File: config.mk
export PLATFORM = asap7
export DESIGN_NAME = mem_access_unit
export DESIGN_NICKNAME = d
export VERILOG_FILES = /design/src/rtl/mem_access_unit.sv
export SDC_FILE = /design/constraint.sdc
export NUM_CORES = 1
export LEC_CHECK = 0
export ABC_AREA = 1
export BUFFER_PORTS_ARGS = -buffer_cell BUFx2_ASAP7_75t_R
export CORE_MARGIN = 3
export CORE_UTILIZATION = 30
export CORNER = TC
export CTS_CLUSTER_DIAMETER = 8
export DETAILED_ROUTE_END_ITERATION = 8
export GPL_TIMING_DRIVEN = 0
export PLACE_DENSITY = 0.51
export SLEW_MARGIN = 0
export SYNTH_ARGS = -nofsm -noshare
export SYNTH_HDL_FRONTEND = slang
export SYNTH_SLANG_ARGS = --single-unit
File: constraint.sdc
# times in ps, capacitances in fF
create_clock -name clk -period 265 [get_ports clk]
set_input_delay 39.75 -clock clk [delete_from_list [all_inputs] [get_ports clk]]
set_output_delay 39.75 -clock clk [all_outputs]
set_load 10 [all_outputs]
File: src/rtl/mem_access_unit.sv
// rtl/mem_access_unit.sv - MEM-stage data-memory access unit with stall, timeout and load extension
module mem_access_unit #(
    parameter int TIMEOUT = 0,
    parameter int CNT_W   = 16
) (
    input  logic        clk,
    input  logic        rst,
    input  logic        req_valid,
    input  logic        is_load,
    input  logic        is_store,
    input  logic        trap_in,
    input  logic [31:0] addr_aligned,
    input  logic [1:0]  bit_shift,
    input  logic [2:0]  funct3,
    input  logic [3:0]  wmask,
    input  logic [3:0]  rmask,
    input  logic [31:0] write_data,
    output logic        dmem_read,
    output logic        dmem_write,
    output logic [31:0] dmem_addr,
    output logic [3:0]  dmem_wmask,
    output logic [31:0] dmem_wdata,
    input  logic [31:0] dmem_rdata,
    input  logic        dmem_resp,
    output logic        stall,
    output logic [31:0] load_data,
    output logic        mem_err,
    output logic        done
);

    typedef enum logic [1:0] {
        S_IDLE   = 2'd0,
        S_ACCESS = 2'd1,
        S_DONE   = 2'd2
    } state_t;

    localparam logic [CNT_W-1:0] TO_LAST = (TIMEOUT == 0) ? '0 : CNT_W'(TIMEOUT - 1);

    state_t           r_state;
    state_t           w_next;
    logic [CNT_W-1:0] r_cnt;
    logic [2:0]       r_funct3;
    logic [1:0]       r_shift;
    logic [3:0]       r_rmask;
    logic             r_dmem_read;
    logic             r_dmem_write;
    logic [31:0]      r_dmem_addr;
    logic [3:0]       r_dmem_wmask;
    logic [31:0]      r_dmem_wdata;
    logic [31:0]      r_load_data;
    logic             r_mem_err;
    logic             r_done;

    logic             w_mem_req;
    logic             w_timeout;
    logic             w_stall;
    logic [31:0]      w_rmask32;
    logic [31:0]      w_shifted;
    logic [31:0]      w_ext;

    assign w_mem_req = req_valid & (is_load | is_store) & ~trap_in;
    assign w_timeout = (TIMEOUT != 0) && (r_cnt == TO_LAST) && !dmem_resp;

    always_ff @(posedge clk) begin
        if (!rst) begin
            r_state <= S_IDLE;
        end else begin
            r_state <= w_next;
        end
    end

    always_comb begin
        w_next  = r_state;
        w_stall = 1'b0;
        case (r_state)
            S_IDLE: begin
                if (w_mem_req) begin
                    w_stall = 1'b1;
                    w_next  = S_ACCESS;
                end
            end
            S_ACCESS: begin
                w_stall = 1'b1;
                if (dmem_resp || w_timeout) begin
                    w_next = S_DONE;
                end
            end
            S_DONE:  w_next = S_IDLE;
            default: w_next = S_IDLE;
        endcase
    end

    // Bytes outside the latched read mask are cleared before alignment.
    assign w_rmask32 = {{8{r_rmask[3]}}, {8{r_rmask[2]}}, {8{r_rmask[1]}}, {8{r_rmask[0]}}};
    assign w_shifted = (dmem_rdata & w_rmask32) >> {r_shift, 3'b000};

    always_comb begin
        w_ext = 32'd0;
        case (r_funct3)
            3'b000:  w_ext = {{24{w_shifted[7]}}, w_shifted[7:0]};
            3'b100:  w_ext = {24'd0, w_shifted[7:0]};
            3'b001:  w_ext = {{16{w_shifted[15]}}, w_shifted[15:0]};
            3'b101:  w_ext = {16'd0, w_shifted[15:0]};
            3'b010:  w_ext = w_shifted;
            default: w_ext = 32'd0;
        endcase
    end

    always_ff @(posedge clk) begin
        if (!rst) begin
            r_cnt        <= '0;
            r_funct3     <= 3'd0;
            r_shift      <= 2'd0;
            r_rmask      <= 4'd0;
            r_dmem_read  <= 1'b0;
            r_dmem_write <= 1'b0;
            r_dmem_addr  <= 32'd0;
            r_dmem_wmask <= 4'd0;
            r_dmem_wdata <= 32'd0;
            r_load_data  <= 32'd0;
            r_mem_err    <= 1'b0;
            r_done       <= 1'b0;
        end else begin
            r_done <= 1'b0;
            case (r_state)
                S_IDLE: begin
                    if (w_mem_req) begin
                        r_dmem_addr  <= addr_aligned;
                        r_dmem_read  <= is_load;
                        r_dmem_write <= is_store;
                        r_dmem_wmask <= is_store ? wmask : 4'd0;
                        r_dmem_wdata <= write_data << {bit_shift, 3'b000};
                        r_funct3     <= funct3;
                        r_shift      <= bit_shift;
                        r_rmask      <= rmask;
                        r_cnt        <= '0;
                        r_mem_err    <= 1'b0;
                    end
                end
                S_ACCESS: begin
                    if (dmem_resp) begin
                        r_dmem_read  <= 1'b0;
                        r_dmem_write <= 1'b0;
                        r_mem_err    <= 1'b0;
                        r_done       <= 1'b1;
                        if (r_dmem_read) begin
                            r_load_data <= w_ext;
                        end
                    end else if (w_timeout) begin
                        r_dmem_read  <= 1'b0;
                        r_dmem_write <= 1'b0;
                        r_mem_err    <= 1'b1;
                        r_done       <= 1'b1;
                    end else if (r_cnt != {CNT_W{1'b1}}) begin
                        // Saturate so an unbounded wait never wraps.
                        r_cnt <= r_cnt + CNT_W'(1);
                    end
                end
                default: begin
                end
            endcase
        end
    end

    assign dmem_read  = r_dmem_read;
    assign dmem_write = r_dmem_write;
    assign dmem_addr  = r_dmem_addr;
    assign dmem_wmask = r_dmem_wmask;
    assign dmem_wdata = r_dmem_wdata;
    assign load_data  = r_load_data;
    assign mem_err    = r_mem_err;
    assign done       = r_done;
    assign stall      = w_stall;

endmodule

File: asap7_excerpts/config.mk
# From asap7/config.mk (excerpt)
# The design's config.mk overrides what is set with ?=.
export DONT_USE_CELLS          = *x1p*_ASAP7* *xp*_ASAP7*
export DONT_USE_CELLS          += SDF* ICG*
export MIN_ROUTING_LAYER       ?= M2
export MIN_CLK_ROUTING_LAYER   ?= M4
export MAX_ROUTING_LAYER       ?= M7
File: asap7_excerpts/tech.lef
# From asap7/lef/asap7_tech_1x_201209.lef (excerpt)
LAYER M2
  TYPE ROUTING ;
  DIRECTION HORIZONTAL ;
  WIDTH 0.018 ;
  PITCH 0.045 0.036 ;
END M2
LAYER M3
  TYPE ROUTING ;
  DIRECTION VERTICAL ;
  PITCH 0.036 ;
  WIDTH 0.018 ;
END M3
LAYER M4
  TYPE ROUTING ;
  DIRECTION HORIZONTAL ;
  PITCH 0.048 ;
  WIDTH 0.024 ;
END M4
LAYER M5
  TYPE ROUTING ;
  DIRECTION VERTICAL ;
  PITCH 0.048 ;
  WIDTH 0.024 ;
END M5
LAYER M6
  TYPE ROUTING ;
  DIRECTION HORIZONTAL ;
  PITCH 0.064 ;
  WIDTH 0.032 ;
END M6
LAYER M7
  TYPE ROUTING ;
  DIRECTION VERTICAL ;
  PITCH 0.064 ;
  WIDTH 0.032 ;
  TYPE ROUTING ;
  DIRECTION VERTICAL ;
END M7
# From asap7/lef/asap7sc7p5t_28_R_1x_220121a.lef (excerpt)
SITE asap7sc7p5t
  CLASS CORE ;
  SIZE 0.054 BY 0.270 ;
END asap7sc7p5t
File: asap7_excerpts/setRC.tcl
# From asap7/setRC.tcl (excerpt)
# Resistance in kohm and capacitance in fF, per um of wire. Final timing uses extracted values instead.
set_layer_rc -layer M2 -resistance 4.62311E-02 -capacitance 1.84542E-01
set_layer_rc -layer M3 -resistance 3.63251E-02 -capacitance 1.53955E-01
set_layer_rc -layer M4 -resistance 2.03083E-02 -capacitance 1.89434E-01
set_layer_rc -layer M5 -resistance 1.93005E-02 -capacitance 1.71593E-01
set_layer_rc -layer M6 -resistance 1.18619E-02 -capacitance 1.76146E-01
set_layer_rc -layer M7 -resistance 1.25311E-02 -capacitance 1.47030E-01
set_wire_rc -signal -resistance 3.23151E-02 -capacitance 1.73323E-01
set_wire_rc -clock -resistance 5.13971E-02 -capacitance 1.44549E-01
File: asap7_excerpts/cells.lib
/* Excerpt of the cell library that the flow read, with its values unchanged. It holds, for a
   selection of cell families, the type with the most instances after synthesis of the first run.
   Some cells of the worst setup path after layout of the first run are included. Some of that
   path's arcs have their delay table, with only the index points near the path's slews and loads.
   Where several tables fit an arc's edges, the slowest sets its delay; tables that set no delay on
   this path are left out. The other tables are samples, cut to their first index points. All files
   have the units and conditions of the first. Other cells, attributes and tables are omitted. */
/* asap7/lib/NLDM/asap7sc7p5t_AO_RVT_TT_nldm_211120.lib.gz */
library (asap7sc7p5t_AO_RVT_TT_nldm_211120) {
  delay_model : table_lookup;
  capacitive_load_unit (1,ff);
  leakage_power_unit : "1pW";
  time_unit : "1ps";
  voltage_unit : "1V";
  nom_temperature : 25;
  nom_voltage : 0.7;
  operating_conditions (PVT_0P7V_25C) {
    process : 1;
    temperature : 25;
    voltage : 0.7;
  }
  lu_table_template (delay_template_7x7_x1) {
    variable_1 : input_net_transition;
    variable_2 : total_output_net_capacitance;
  }
  cell (AO21x1_ASAP7_75t_R) {
    area : 0.08748;
    pin (Y) {
      direction : output;
      function : "(A1 * A2) + (B)";
      timing () {
        related_pin : "B";
        timing_sense : positive_unate;
        timing_type : combinational;
        when : "(!A1 * A2)";
        cell_fall (delay_template_7x7_x1) {
          index_1 ("5, 10, 20");
          index_2 ("1.44, 2.88");
          values ( \
            "23.8612, 29.1279", \
            "25.1099, 30.3734", \
            "27.6486, 32.9208" \
          );
        }
      }
    }
    pin (A1) {
      direction : input;
      capacitance : 0.556025;
    }
    pin (A2) {
      direction : input;
      capacitance : 0.57002;
    }
    pin (B) {
      direction : input;
      capacitance : 0.570737;
    }
  }
}
/* asap7/lib/NLDM/asap7sc7p5t_INVBUF_RVT_TT_nldm_220122.lib.gz */
library (asap7sc7p5t_INVBUF_RVT_TT_nldm_211120) {
  lu_table_template (delay_template_7x7_x1) {
    variable_1 : input_net_transition;
    variable_2 : total_output_net_capacitance;
  }
  cell (BUFx6f_ASAP7_75t_R) {
    area : 0.1458;
    pin (Y) {
      direction : output;
      function : "A";
      timing () {
        related_pin : "A";
        timing_sense : positive_unate;
        timing_type : combinational;
        cell_fall (delay_template_7x7_x1) {
          index_1 ("10, 20, 40");
          index_2 ("5.76, 11.52, 23.04");
          values ( \
            "19.9362, 23.7036, 30.4251", \
            "23.4789, 27.2467, 33.9522", \
            "29.6023, 33.501, 40.2615" \
          );
        }
      }
    }
    pin (A) {
      direction : input;
      capacitance : 1.20287;
    }
  }
  cell (INVx1_ASAP7_75t_R) {
    area : 0.04374;
    leakage_power () {
      value : 51.1588;
    }
    pin (Y) {
      direction : output;
      function : "!A";
      timing () {
        related_pin : "A";
        timing_sense : negative_unate;
        timing_type : combinational;
        cell_fall (delay_template_7x7_x1) {
          index_1 ("20, 40, 80");
          index_2 ("0.72, 1.44");
          values ( \
            "10.1061, 13.3743", \
            "13.269, 17.8226", \
            "17.3575, 23.7179" \
          );
        }
      }
    }
    pin (A) {
      direction : input;
      capacitance : 0.619928;
    }
  }
}
/* asap7/lib/NLDM/asap7sc7p5t_OA_RVT_TT_nldm_211120.lib.gz */
library (asap7sc7p5t_OA_RVT_TT_nldm_211120) {
  cell (OA21x2_ASAP7_75t_R) {
    area : 0.10206;
    leakage_power () {
      value : 177.822;
    }
    pin (Y) {
      direction : output;
      function : "(A1 * B) + (A2 * B)";
    }
    pin (A1) {
      direction : input;
      capacitance : 0.554684;
    }
    pin (A2) {
      direction : input;
      capacitance : 0.584891;
    }
    pin (B) {
      direction : input;
      capacitance : 0.572654;
    }
  }
}
/* asap7/lib/NLDM/asap7sc7p5t_SEQ_RVT_TT_nldm_220123.lib */
library (asap7sc7p5t_SEQ_RVT_TT_nldm_220123) {
  lu_table_template (delay_template_7x7) {
    variable_1 : input_net_transition;
    variable_2 : total_output_net_capacitance;
  }
  power_lut_template (passive_power_template_7x1) {
    variable_1 : input_transition_time;
  }
  cell (DFFHQNx1_ASAP7_75t_R) {
    area : 0.2916;
    leakage_power () {
      value : 229.737;
    }
    pin (QN) {
      direction : output;
      function : "IQN";
      timing () {
        related_pin : "CLK";
        timing_sense : non_unate;
        timing_type : rising_edge;
        cell_rise (delay_template_7x7) {
          index_1 ("10, 20");
          index_2 ("1.44, 2.88");
          values ( \
            "53.4897, 61.4278", \
            "56.7494, 64.6866" \
          );
        }
      }
    }
    pin (CLK) {
      direction : input;
      capacitance : 0.474736;
      internal_power () {
        when : "(!D * !QN)";
        fall_power (passive_power_template_7x1) {
          index_1 ("5, 10");
          values ( \
            "0.573837, 0.570405" \
          );
        }
      }
    }
    pin (D) {
      direction : input;
      capacitance : 0.558822;
    }
    ff (IQN,IQNN) {
      clocked_on : "CLK";
      next_state : "!D";
    }
  }
}
======== Word-level counts from Yosys, hierarchy flattened ========
Cells that the tools add are included.
storage, ports and cells
  register bits ........................... 115
  bits of input ports ..................... 116
  output and inout port bits .............. 105
  word-level logic and storage cells ...... 49
cells by class
  eq/ne operators ......................... 7
  shifts and indexed selects .............. 2
  multiplexer cells ....................... 15
  bitwise gates (word level) .............. 5
  reduce and logical (&&, ||, !) cells .... 8
operator list
  operator                                                          number
  32-bit one-hot mux with 5 select lines                            1
  32-bit AND                                                        1
  32-bit by 5-bit left shift with 32-bit output                     1
  32-bit by 5-bit right shift with 32-bit output                    1
  1-bit one-hot mux with 2 select lines                             4
  3-bit == test (second input constant)                             2
  1-bit 2-to-1 mux                                                  6
  2-bit AND reduction                                               3
  3-bit AND reduction                                               2
  2-bit 2-to-1 mux                                                  2
  4-bit 2-to-1 mux                                                  1
  2-bit inequality test (second input constant)                     2
  2-bit one-hot mux with 2 select lines                             1
  3-bit by 1-bit == test with 1-bit output (second input constant)  1
  3-bit by 2-bit == test with 1-bit output (second input constant)  1
  3-bit zero test                                                   1
  1-bit AND                                                         2
  2-bit by 1-bit == test with 1-bit output (second input constant)  1
  2-bit zero test                                                   1
  2-bit nonzero test                                                1
  1-bit NOT                                                         1
  1-bit OR                                                          1

======== Longest topological paths before layout ========
Gate-level depths: netlist of the first run.
  depth in word-level cells ............... 5
  depth in mapped cells ................... 8
  depth with buffers taken out ............ 7

======== Worst setup path before layout of the first run ========
OpenSTA, ideal clock, no wires.
  path kind ............................... register -> register
  start ................................... reg r_shift[0]
  end ..................................... reg r_load_data[22] (netlist: load_data[22])
  library setup time ...................... 20.6 ps
  data arrival time ....................... 215.1 ps
  required time ........................... 244.4 ps
  setup slack ............................. 29.3 ps
  cell stages (with the launch flop) ...... 9
  path buffers ............................ 3
  clock period less this slack ............ 235.7 ps
  cell sequence ........................... DFFHQNx1 -> BUFx6f -> OAI21x1 -> NAND2x1 -> AOI21x1 -> BUFx3 -> BUFx3 -> AOI21x1 -> AOI21x1
on the way
  cells in the longest elaborated chain, start to end .. 2
RTL lines
  what                                            line  source
  from (decl)                                     43    logic [1:0] r_shift;
  from (signal assigned)                          134   r_shift <= bit_shift;
  32-bit by 5-bit right shift with 32-bit output  95    assign w_shifted = (dmem_rdata & w_rmask32) >> {r_shift, 3'b000};
  32-bit one-hot mux with 5 select lines          99    case (r_funct3)
  to (signal assigned)                            147   r_load_data <= w_ext;
  to (decl)                                       50    logic [31:0] r_load_data;
No other way between the ends.
A chain may end at the register's enable or synchronous reset.

======== Final worst setup path of the first run ========
  start ................................... reg r_state[0]
  end ..................................... out stall
on the way
  cells in the longest elaborated chain, start to end .. 2
  elaborated cells on any way between the ends .. 3
  classes of those cells .................. eq/ne (1); mux (1); reduce/logical (1)
RTL lines
  what                                                                                line  source
  from (decl)                                                                         39    state_t r_state;
  from (signal assigned)                                                              68    r_state <= w_next;
  2-bit by 1-bit == test with 1-bit output / 2-bit zero test (equally long branches)  75    case (r_state)
  1-bit one-hot mux with 2 select lines (*)                                           75
  to (decl)                                                                           25    output logic stall,
Mark *: on every way between the ends. The rest lies on a longest branch, timed or not.

======== Use of the excerpt's cells after synthesis of the first run ========
instances and area
  library cell      number  total area (um^2)
  INVx1             135     5.905
  DFFHQNx1          114     33.242
  OA21x2            108     11.022
  AO21x1            73      6.386
  BUFx6f            4       0.583
  other types (18)  389     38.098
  all cells         823     95.237

======== Cell delays on the worst setup path of the routed design of the first run ========
Extracted parasitics: loads include the wires, and delays are computed at the effective capacitance, not at the whole load.
launch
  path kind ............................... register -> output
  launch clock arrival .................... 83.9 ps
arc by arc
  library cell  arc        edge in and out  wire delay to the input (ps)  input slew (ps)  load capacitance (fF)  cell delay (ps)  output arrival (ps)
  DFFHQNx1      CLK -> QN  rise -> rise     0.0                           15.3             1.76                   56.9             140.8
  INVx1         A -> Y     rise -> fall     0.1                           27.7             1.03                   12.9             153.8
  NAND2x1       B -> Y     fall -> rise     0.0                           13.8             1.31                   13.9             167.7
  INVx1         A -> Y     rise -> fall     0.1                           21.7             1.42                   13.6             181.4
  AO21x1        B -> Y     fall -> fall     0.1                           14.9             2.44                   29.6             211.2
  BUFx6f        A -> Y     fall -> fall     0.8                           22.2             10.86                  26.3             238.3
at the end point
  data arrival time ....................... 240.5 ps
  required time ........................... 225.2 ps
  setup slack ............................. -15.2 ps

==> results.txt, run 1 <==
----------------------------------------------------
[Finish]
  Share of post-route cells with drive strength above 1 ... 47.15%
  Count of filler cells inserted in the layout ... 1733
  Layout-stage area growth over the synthesis result ... 35.67%
  Number of nets in the finished design ... 1278
  ANT cells ... 0

[Worst setup path]
  Worst Reg2Reg Path Length in Cells ... 8
  Setup slack of the worst register-to-register path ... 13 ps
  Crit Path Class ... reg -> out
  Category of the worst setup path launch point ... flip-flop
  Data arrival, critical path ... 240 ps
  Worst reg2reg path endpoint ... load_data[29]$_SDFFE_PN0P_
  Reg2Reg Launch Point ... r_shift[0]$_SDFFE_PN0P_
  Critical Path Fanout Max ... 2
  Data required time of the critical path ... 225 ps
  Crit. End Element ... primary output

[Floorplanning]
  Std-Cell Rows ... 65
  I/O Pins ... 221
  Chip Height ... 23.82 um
  Die extent in x ... 23.82 um
  Area of the die ... 567.2 um^2
  Effective utilization at floorplan ... 30.54%
  Std-Cell Core Area ... 311.8 um^2

[Run]
  Maximum capacitance violations ... 0

[Logic synthesis]
  Mean instance size in the synthesized netlist ... 0.1157 um^2
  Cell area after technology mapping ... 95.24 um^2
  Most common cell in the netlist ... INVx1_ASAP7_75t_R
  Count of warnings emitted by yosys ... 1
  Top_reg_cell synth ... DFFHQNx1_ASAP7_75t_R
  Syn nets ... 939
  #FFs+latches synth ... 114
  Portion of the post-synthesis area used by sequential elements ... 34.91%
  Synth area leaders ... DFFHQNx1_ASAP7_75t_R (35%), OA21x2_ASAP7_75t_R (12%), AOI21x1_ASAP7_75t_R (10%)
  Post-synth top area cell ... DFFHQNx1_ASAP7_75t_R
  Cell types with the highest counts after synthesis ... INVx1_ASAP7_75t_R (135), DFFHQNx1_ASAP7_75t_R (114), OA21x2_ASAP7_75t_R (108)
  Number of distinct standard cells referenced by the synthesized netlist ... 23
  Area share of the largest cell type after synthesis ... 34.91%
  Async set or reset register ratio after synthesis ... 0%
  Mapped Cells ... 823

[STA]
  Slew Viols, Final ... 0
  Setup repair after global routing missed its margin ... yes
  Number of failing setup endpoints in the final timing report ... 1
  Worst max-slew margin expressed relative to the limit ... 71.89%
  Final-layout setup total negative slack ... -15.24 ps
  Worst Skew ... 6.317 ps
  Upper clock frequency limit ... 3568 MHz
  Worst Max-Slew Pin Slew ... 89.95 ps
  Hold Violations, Final ... 0
  Post-layout minimum cycle time ... 280.2 ps
  Post-route setup slack ... -15.24 ps
  Period Utilization, post-route ... 105.8%

[Pwr]
  Total power after layout ... 0.001591 W
  Largest vdd supply drop ... 4067 uV
  Pwr/cell area ... 12310 mW/mm^2
  Leakage power ... 122.7 nW

[Outcome]
  Outcome ... finished with violations
  Violations in the final reports ... negative setup slack

[Routing]
  DR vias/cell ... 6.253
  DRC Markers ... 0
  Mean routed wirelength per cell ... 2.528 um
  M2 WL ... 1.210 mm
  Routed wire length on M3 ... 1.363 mm
  Detail Route M4 WL ... 496 um
  Via count of the routed design ... 8160
  Total detailed-routing wirelength ... 3.299 mm
  Number of detailed-routing iterations run before antenna repair ... 4
  Antenna viol nets, final ... 0
  Number of DRC violations after detailed-routing iteration 0 ... 81

[GRT]
  Largest net degree at the start of global routing ... 17
  First-pass GRT wire length ... 4.757 mm
  Global routing usage summed across all routing layers ... 6.978%
  Overflow left after global routing ... 0
  Vias in the first global route ... 7938

[Hold path]
  Worst min path class ... in -> reg
  Launch instance of the worst min-delay path ... write_data[4]
  Hold-critical path depth ... 4
  WHS Endpoint ... dmem_wdata[4]$_SDFFE_PN0P_

[Clock tree]
  Clock transition at path regs ... 16 ps
  TritonCTS sink count ... 114
  Total CTS buffers ... 17
  Maximum clock insertion buffer count ... 2
  Clock root buffer master ... BUFx4_ASAP7_75t_R
  CTS H-Tree Depth ... 4
  Clock tree from TritonCTS ... built
  Latest clock arrival within the worst-skew pair ... 87 ps

[Placed design]
  Detailed placer's ending HPWL ... 2.695 mm
  Placer congestion estimate ... 0.5554
  Port Buffers ... 216

----------------------------------------------------
==> worst max-delay path, cell delays in order, from the launching register on <==
cell and delay (ps):
DFFHQNx1_ASAP7_75t_R 57, INVx1_ASAP7_75t_R 13, NAND2x1_ASAP7_75t_R 14, INVx1_ASAP7_75t_R 14
AO21x1_ASAP7_75t_R 30, BUFx6f_ASAP7_75t_R 26
==> how the worst max path moves through the flow <==
stage | start | endpoint | slack, ps | cells after the start
2_1_floorplan | r_shift[0]$_SDFFE_PN0P_ | load_data[22]$_SDFFE_PN0P_ | 29 | 8
3_3_place_gp | is_store | dmem_addr[3]$_SDFFE_PN0P_ | 1 | 8
3_5_place_dp | is_store | dmem_addr[3]$_SDFFE_PN0P_ | 2 | 8
4_1_cts | r_state[0]$_SDFFE_PN0P_ | stall | -22 | 5
5_1_grt | r_state[0]$_SDFFE_PN0P_ | stall | -31 | 5
6_report | r_state[0]$_SDFFE_PN0P_ | stall | -15 | 5
==> repair_timing <==
item                       4_1_cts  5_1_grt
setup endpoints to repair        1       21
pin swaps                        1        2
resized for setup                3        0
setup buffers                    2        4
hold buffers                    96        2
hold endpoints to repair        58        2
==> stage by stage <==
step	setup WS, ps	hold WS [ps]	instance area (um^2)	instances	util, %
final	-15.24	4.162	129.2	1305	41.44
after global routing	-30.87	0.7262	129.2	1305	41.44
after CTS	-22.32	0.04964	128.7	1299	41.28
after detailed placement	1.982	57.72	114.8	1169	36.81
after global placement	1.480	58.38	114.8	1169	36.81
after floorplan	29.31	46.75	95.24	823	-
==> sequential cells by signal, summed over array words and instances (netlist names), 2 cells and up <==
| signal | count |
|---|---|
| dmem_addr | 32 |
| dmem_wdata | 32 |
| dmem_wmask | 4 |
| load_data | 32 |
| r_funct3 | 3 |
| r_rmask | 4 |
| r_shift | 2 |
| r_state | 2 |
==> area by class of cell <==
type                    count  area [um^2]  share of cell area (%)
clock inverters            12        2.333                   1.805
tie cells                   1      0.04374                 0.03385
inverters                 138        6.094                   4.717
multi-input cells         505        50.42                   39.02
clock buffers              20        4.359                   3.374
well taps                 130        3.791                   2.934
flip-flops and latches    114        33.24                   25.73
repair buffers            320        23.49                   18.18
plain buffers              65        5.438                   4.209
==> where the power goes <==
group | switching (W) | internal (W)
Combinational | 0.000237 | 0.000151
Clock | 0.000271 | 0.000375
Sequential | 0.0000118 | 0.000544
Total | 0.000520 | 0.00107
==> layout by cell type (no fill, tap or decap), drive strengths merged <==
master	instances
OAI21	11
AND2	19
NAND2	79
NOR2	57
BUF	405
DFFHQN	114
NOR3	2
OA211	1
AND3	29
INV	145
NAND3	4
AO21	73
TIELO	1
OR2	6
OA21	108
OR3	15
CKINVDC	5
AOI21	85
AOI211	16
==> logic make-up after synthesis <==
| family | synth area share (%) |
|---|---|
| buffers and inverters | 12.11 |
| AND/OR/NAND/NOR | 19.84 |
| flip-flops | 34.91 |
| AO/OA/AOI/OAI | 33.10 |
| other | 0.04593 |
==> routing by layer <==
layer / vias to the layer above / share of wire, % / track usage (%)
M7: - / 0 / 0
M6: 0 / 0 / 0
M5: 2 / 7.0 / 3.027
M4: 141 / 15 / 5.618
M3: 431 / 41 / 12.34
M2: 4272 / 37 / 13.55
M1: 3314 / - / -
No activity file was read; power rests on OpenSTA's default activity.
==> inputs of run 2 (changes only) <==
Settings changed: ABC_AREA 1 to 0, PLACE_DENSITY 0.51 to 0.52, RECOVER_POWER set to 25.
==> results.txt, run 2 <==
----------------------------------------------------
[Worst setup path]
  Most frequent cell on the critical path ... BUFx3_ASAP7_75t_R
  CP Buf/Inv Count ... 5
  Cell with the largest stage delay on the worst path ... OR5x1_ASAP7_75t_R
  Worst Reg2Reg Path Length in Cells ... 9
  Data required time of the critical path ... 335 ps
  Cell-by-cell trace of the critical path ... BUFx3, BUFx6f, INVx5, OR5x1, BUFx3, BUFx12f, NOR3x2, AO22x1, AND2x2
  Crit Path Class ... reg -> reg
  Category of the worst setup path launch point ... flip-flop
  CP Depth ... 9
  Critical path origin ... r_state[0]$_SDFFE_PN0P_
  Last element of the critical path ... dmem_wdata[6]$_SDFFE_PN0P_
  Setup slack of the worst register-to-register path ... -28 ps
  Crit. End Element ... flip-flop
  Critical Path Fanout Max ... 8
  Worst reg2reg path endpoint ... dmem_wdata[6]$_SDFFE_PN0P_
  Worst path top cell family by delay ... simple AND/OR/NAND/NOR gates
  Data arrival, critical path ... 363 ps
  Reg2Reg Launch Point ... r_state[0]$_SDFFE_PN0P_
  Delay of the slowest critical-path stage ... 58 ps

[Logic synthesis]
  #FFs+latches synth ... 114
  Count of warnings emitted by yosys ... 1
  Cell types with the highest counts after synthesis ... INVx1_ASAP7_75t_R (117), DFFHQNx1_ASAP7_75t_R (114), AND2x2_ASAP7_75t_R (80)
  Mean instance size in the synthesized netlist ... 0.1196 um^2
  Most common cell in the netlist ... INVx1_ASAP7_75t_R
  Syn nets ... 814
  Mapped Cells ... 698
  Cell area after technology mapping ... 83.50 um^2
  Post-synth top area cell ... DFFHQNx1_ASAP7_75t_R
  Top_reg_cell synth ... DFFHQNx1_ASAP7_75t_R
  Async set or reset register ratio after synthesis ... 0%
  Number of distinct standard cells referenced by the synthesized netlist ... 25
  Portion of the post-synthesis area used by sequential elements ... 39.81%
  Area share of the largest cell type after synthesis ... 39.81%
  Synth area leaders ... DFFHQNx1_ASAP7_75t_R (40%), OA21x2_ASAP7_75t_R (9.7%), OA211x2_ASAP7_75t_R (9.1%)

[STA]
  Upper clock frequency limit ... 3413 MHz
  Worst Max-Slew Pin Slew ... 62.26 ps
  Worst Skew ... 5.170 ps
  Post-route setup slack ... -28.02 ps
  Slew Viols, Final ... 0
  Number of failing setup endpoints in the final timing report ... 77
  Post-layout minimum cycle time ... 293.0 ps
  Worst max-slew margin expressed relative to the limit ... 80.54%
  Setup repair after global routing missed its margin ... yes
  Period Utilization, post-route ... 110.6%
  Final-layout setup total negative slack ... -1361 ps
  Hold Violations, Final ... 0

[Finish]
  Count of filler cells inserted in the layout ... 1524
  Register area ... 33.26 um^2
  Most frequent cells in the layout ... BUFx2_ASAP7_75t_R (271), INVx1_ASAP7_75t_R (115), DFFHQNx1_ASAP7_75t_R (113)
  Number of nets in the finished design ... 1098
  Area taken by multi-input logic gates ... 41.96 um^2
  Layout-stage area growth over the synthesis result ... 39.60%
  Final Cell Area ... 116.6 um^2
  ANT cells ... 0
  Share of post-route cells with drive strength above 1 ... 63.28%
  Most common cell after layout, fill and taps aside ... BUFx2_ASAP7_75t_R

[Routing]
  Via count of the routed design ... 7337
  Number of DRC violations after detailed-routing iteration 0 ... 205
  Routed wire length on M3 ... 1.186 mm
  Antenna viol nets, final ... 0
  DR vias/cell ... 6.586
  Detail Route M4 WL ... 478 um
  M2 WL ... 1.140 mm
  Mean routed wirelength per cell ... 2.789 um
  DRC Markers ... 0
  Total detailed-routing wirelength ... 3.107 mm
  Number of detailed-routing iterations run before antenna repair ... 4

[Floorplanning]
  Chip Height ... 22.68 um
  Effective utilization at floorplan ... 30.99%
  I/O Pins ... 221
  Std-Cell Core Area ... 269.4 um^2
  Area of the die ... 514.5 um^2
  Die extent in x ... 22.68 um
  Std-Cell Rows ... 60

[GRT]
  Global routing usage summed across all routing layers ... 6.942%
  Largest net degree at the start of global routing ... 19
  Vias in the first global route ... 6869
  First-pass GRT wire length ... 4.231 mm
  Overflow left after global routing ... 0

[Clock tree]
  Clock root buffer master ... BUFx4_ASAP7_75t_R
  Latest clock arrival within the worst-skew pair ... 84 ps
  Total CTS buffers ... 17
  CTS H-Tree Depth ... 4
  Maximum clock insertion buffer count ... 2
  Clock transition at path regs ... 14 ps
  TritonCTS sink count ... 114
  Clock tree from TritonCTS ... built

[Pwr]
  Share of total power in the clock network ... 45.4%
  Share of total power in combinational logic ... 19.2%
  Sequential share of power ... 35.4%
  Total power after layout ... 0.001553 W
  Switching pwr ... 0.0004040 W
  Largest vdd supply drop ... 4570 uV
  Internal power ... 0.001149 W
  Pwr/cell area ... 13330 mW/mm^2
  Leakage power ... 129.1 nW
  Switching share of power ... 26.01%

[Placed design]
  Detailed placer's ending HPWL ... 2.475 mm
  Instance area after placement ... 103.0 um^2
  Port Buffers ... 218
  Placer congestion estimate ... 0.5491

[Hold path]
  Worst min path class ... in -> reg
  Hold-critical path depth ... 3
  Launch instance of the worst min-delay path ... dmem_rdata[31]

[Outcome]
  Outcome ... finished with violations
  Violations in the final reports ... negative setup slack

[Run]
  Maximum capacitance violations ... 0

----------------------------------------------------
[run 2: how the worst min path moves through the flow]
stage	end
floorplan	done$_SDFF_PN0_
global placement	r_state[1]$_SDFFE_PN0P_
detailed placement	r_state[1]$_SDFFE_PN0P_
CTS	load_data[24]$_SDFFE_PN0P_
global route	load_data[31]$_SDFFE_PN0P_
finish	load_data[31]$_SDFFE_PN0P_
[run 2: layer usage]
layer,part of all wire [%],track usage (%),vias up
M1,-,-,2912
M4,15,5.668,148
M6,0,0,0
M3,38,11.10,455
M7,0,0,-
M2,37,13.67,3820
M5,9.7,4.345,2
[run 2: power groups by stage]
stage | combinational, W | clock, W | sequential (W)
CTS | 0.000281 | 0.000713 | 0.000551
global placement | 0.000269 | 0 | 0.000566
detailed placement | 0.000269 | 0 | 0.000566
floorplan | 0.000191 | 0 | 0.000564
global route | 0.000310 | 0.000728 | 0.000551
finish | 0.000297 | 0.000705 | 0.000550
[run 2: cell families (layout without fill, tap and decap cells)]
family | Yosys count | after routing | synth area share, %
and+or+nand+nor | 199 | 199 | 21.20
AOI/OAI and AO/OA | 218 | 218 | 28.16
buffers and inverters | 166 | 462 | 10.77
other | 1 | 1 | 0.05238
DFF | 114 | 114 | 39.81
[run 2: per-stage QoR]
step	hold WS, ps	instances	util (%)	worst slack [ps]
after floorplan	43.36	698	-	1.302
after global routing	0.7045	1114	43.26	-34.84
after detailed placement	67.27	1036	38.22	-43.30
final	5.295	1114	43.26	-28.02
after global placement	66.59	1036	38.22	-43.61
after CTS	0.003816	1093	41.61	-38.74
[run 2: layout make-up]
| class | instances | share of cell area (%) |
|---|---|---|
| Clock buffer | 29 | 5.216 |
| Clock inverter | 2 | 0.1501 |
| Inverter | 118 | 4.515 |
| Sequential cell | 114 | 28.53 |
| Multi-Input combinational cell | 417 | 36.00 |
| Buffer | 46 | 4.565 |
| Tap cell | 120 | 3.002 |
| Timing Repair Buffer | 267 | 17.99 |
| Tie cell | 1 | 0.03752 |
[run 2: tightest hold or removal path: stages]
cell and delay [ps]:
BUFx2_ASAP7_75t_R 19, AND2x2_ASAP7_75t_R 21, OA21x2_ASAP7_75t_R 23
[run 2: repair_timing]
item                                   4_1_cts  5_1_grt
setup buffers                                9        8
hold buffers                                16        6
pin swaps                                    4       17
setup endpoints to repair                   54       95
gates resized for setup                     28       59
endpoints found under the hold margin       15        6
cloned                                       2        9
==> inputs of run 3 (changes only) <==
Settings changed: BUFFER_PORTS_ARGS -buffer_cell BUFx2_ASAP7_75t_R to -buffer_cell BUFx4_ASAP7_75t_R.
==> results.txt, run 3 (same netlist as run 2, synthesis figures left out) <==
----------------------------------------------------
[Pwr]
  Pwr/cell area ... 12840 mW/mm^2
  Leakage power ... 141.3 nW
  Total power after layout ... 0.001562 W
  Largest vdd supply drop ... 4021 uV

[Run]
  Maximum capacitance violations ... 0

[Routing]
  Total detailed-routing wirelength ... 3.103 mm
  DRC Markers ... 0
  DR vias/cell ... 6.519
  Routed wire length on M3 ... 1.198 mm
  Number of detailed-routing iterations run before antenna repair ... 4
  Via count of the routed design ... 7216
  Number of DRC violations after detailed-routing iteration 0 ... 244
  M2 WL ... 1.108 mm
  Detail Route M4 WL ... 518 um
  Antenna viol nets, final ... 0
  Mean routed wirelength per cell ... 2.803 um

[GRT]
  Overflow left after global routing ... 0
  First-pass GRT wire length ... 4.265 mm
  Global routing usage summed across all routing layers ... 7.029%
  Vias in the first global route ... 6837
  Largest net degree at the start of global routing ... 19

[Clock tree]
  Latest clock arrival within the worst-skew pair ... 85 ps
  CTS H-Tree Depth ... 4
  Clock transition at path regs ... 15 ps
  Total CTS buffers ... 17
  Clock root buffer master ... BUFx4_ASAP7_75t_R
  TritonCTS sink count ... 114
  Maximum clock insertion buffer count ... 2
  Clock tree from TritonCTS ... built

[STA]
  Number of failing setup endpoints in the final timing report ... 76
  Post-route setup slack ... -28.57 ps
  Hold Violations, Final ... 0
  Post-layout minimum cycle time ... 293.6 ps
  Slew Viols, Final ... 0
  Upper clock frequency limit ... 3406 MHz
  Final-layout setup total negative slack ... -1271 ps
  Worst max-slew margin expressed relative to the limit ... 80.25%
  Worst Skew ... 5.012 ps
  Period Utilization, post-route ... 110.8%
  Setup repair after global routing missed its margin ... yes
  Worst Max-Slew Pin Slew ... 63.20 ps

[Placed design]
  Placer congestion estimate ... 0.5502
  Setup Slack @ Placement ... -40.62 ps
  Cell count after placement ... 1036
  Port Buffers ... 218
  Detailed placer's ending HPWL ... 2.513 mm

[Worst setup path]
  Delay of the slowest critical-path stage ... 59 ps
  Data arrival, critical path ... 364 ps
  Critical Path Fanout Max ... 8
  Cell with the largest stage delay on the worst path ... OR5x1_ASAP7_75t_R
  Crit. End Element ... flip-flop
  Cell-by-cell trace of the critical path ... BUFx3, BUFx6f, INVx4, OR5x1, BUFx3, BUFx12f, NOR3x2, AO22x1, AND2x2
  Category of the worst setup path launch point ... flip-flop
  CP Buf/Inv Count ... 5
  Data required time of the critical path ... 335 ps
  Most frequent cell on the critical path ... BUFx3_ASAP7_75t_R
  Worst path top cell family by delay ... simple AND/OR/NAND/NOR gates
  Crit Path Class ... reg -> reg

[Finish]
  Non-filler instance count after layout ... 1107
  Share of post-route cells with drive strength above 1 ... 62.72%
  Most common cell after layout, fill and taps aside ... BUFx4_ASAP7_75t_R
  Layout-stage area growth over the synthesis result ... 45.70%
  Number of nets in the finished design ... 1092
  Most frequent cells in the layout ... BUFx4_ASAP7_75t_R (218), INVx1_ASAP7_75t_R (115), DFFHQNx1_ASAP7_75t_R (113)
  ANT cells ... 0

[Floorplanning]
  Die extent in x ... 22.68 um
  Chip Height ... 22.68 um
  Area of the die ... 514.5 um^2
  I/O Pins ... 221
  Std-Cell Rows ... 60
  Std-Cell Core Area ... 269.4 um^2
  Effective utilization at floorplan ... 30.99%

[Outcome]
  Outcome ... finished with violations
  Violations in the final reports ... negative setup slack

[Hold path]
  Worst min path class ... in -> reg

----------------------------------------------------
==> run 3: changes by cell type in the layout (fill, tap and decap cells not counted), sizes merged <==
cell and change:
BUF -8, INV +1
==> run 3: final timing paths <==
check / slack [ps] / startpoint / cells after the start / endpoint
worst max-delay path: -29 / r_state[0]$_SDFFE_PN0P_ / 9 / dmem_wdata[4]$_SDFFE_PN0P_
worst min-delay path: 6 / dmem_rdata[24] / 3 / load_data[24]$_SDFFE_PN0P_
worst max register to register: -29 / r_state[0]$_SDFFE_PN0P_ / 9 / dmem_wdata[4]$_SDFFE_PN0P_
worst min register to register: 76 / dmem_addr[22]$_SDFFE_PN0P_ / 2 / dmem_addr[22]$_SDFFE_PN0P_
==> run 3: stage by stage <==
| step | utilization [%] | cell area (um^2) | hold slack [ps] |
|---|---|---|---|
| after floorplan | - | 83.59 | 43.36 |
| after global placement | 40.58 | 109.3 | 72.05 |
| after detailed placement | 40.58 | 109.3 | 72.39 |
| after CTS | 43.52 | 117.3 | 0.05097 |
| after global routing | 45.15 | 121.7 | 0.06178 |
| final | 45.15 | 121.7 | 5.770 |
==> run 3: layout make-up <==
| class | instances | area (um^2) |
|---|---|---|
| Inverter | 118 | 5.249 |
| Clock inverter | 3 | 0.2479 |
| Fill cell | 1482 | 147.8 |
| Multi-Input combinational cell | 417 | 41.89 |
| Tap cell | 120 | 3.499 |
| Tie cell | 1 | 0.04374 |
| Sequential cell | 114 | 33.26 |
| Timing Repair Buffer | 261 | 26.68 |
| Buffer | 46 | 4.986 |
| Clock buffer | 27 | 5.803 |
==> run 3: what timing repair did <==
item | CTS | global route
pin swaps | 4 | 11
resized for setup | 18 | 55
setup endpoints to repair | 54 | 93
endpoints found under the hold margin | 8 | 9
hold buffers | 8 | 9
setup buffers | 9 | 8
gates cloned | 2 | 7
==> run 3: report_power, final <==
part / total (W) / switching (W) / internal, W
registers: 0.000551 / 0.00000927 / 0.000541
clock network: 0.000687 / 0.000226 / 0.000461
logic: 0.000324 / 0.000168 / 0.000156
total: 0.00156 / 0.000403 / 0.00116
==> run 3: metal layers <==
layer | vias up | global-route usage, % | share of wire (%)
M7 | - | 0 | 0
M6 | 0 | 0 | 0
M5 | 4 | 4.136 | 8.9
M4 | 133 | 6.462 | 17
M3 | 403 | 11.27 | 39
M2 | 3778 | 13.40 | 36
M1 | 2898 | - | -
==> run 3: worst min-delay path, cell delays in order <==
cell and delay, ps:
BUFx4_ASAP7_75t_R 23, AND2x2_ASAP7_75t_R 20, OA21x2_ASAP7_75t_R 22
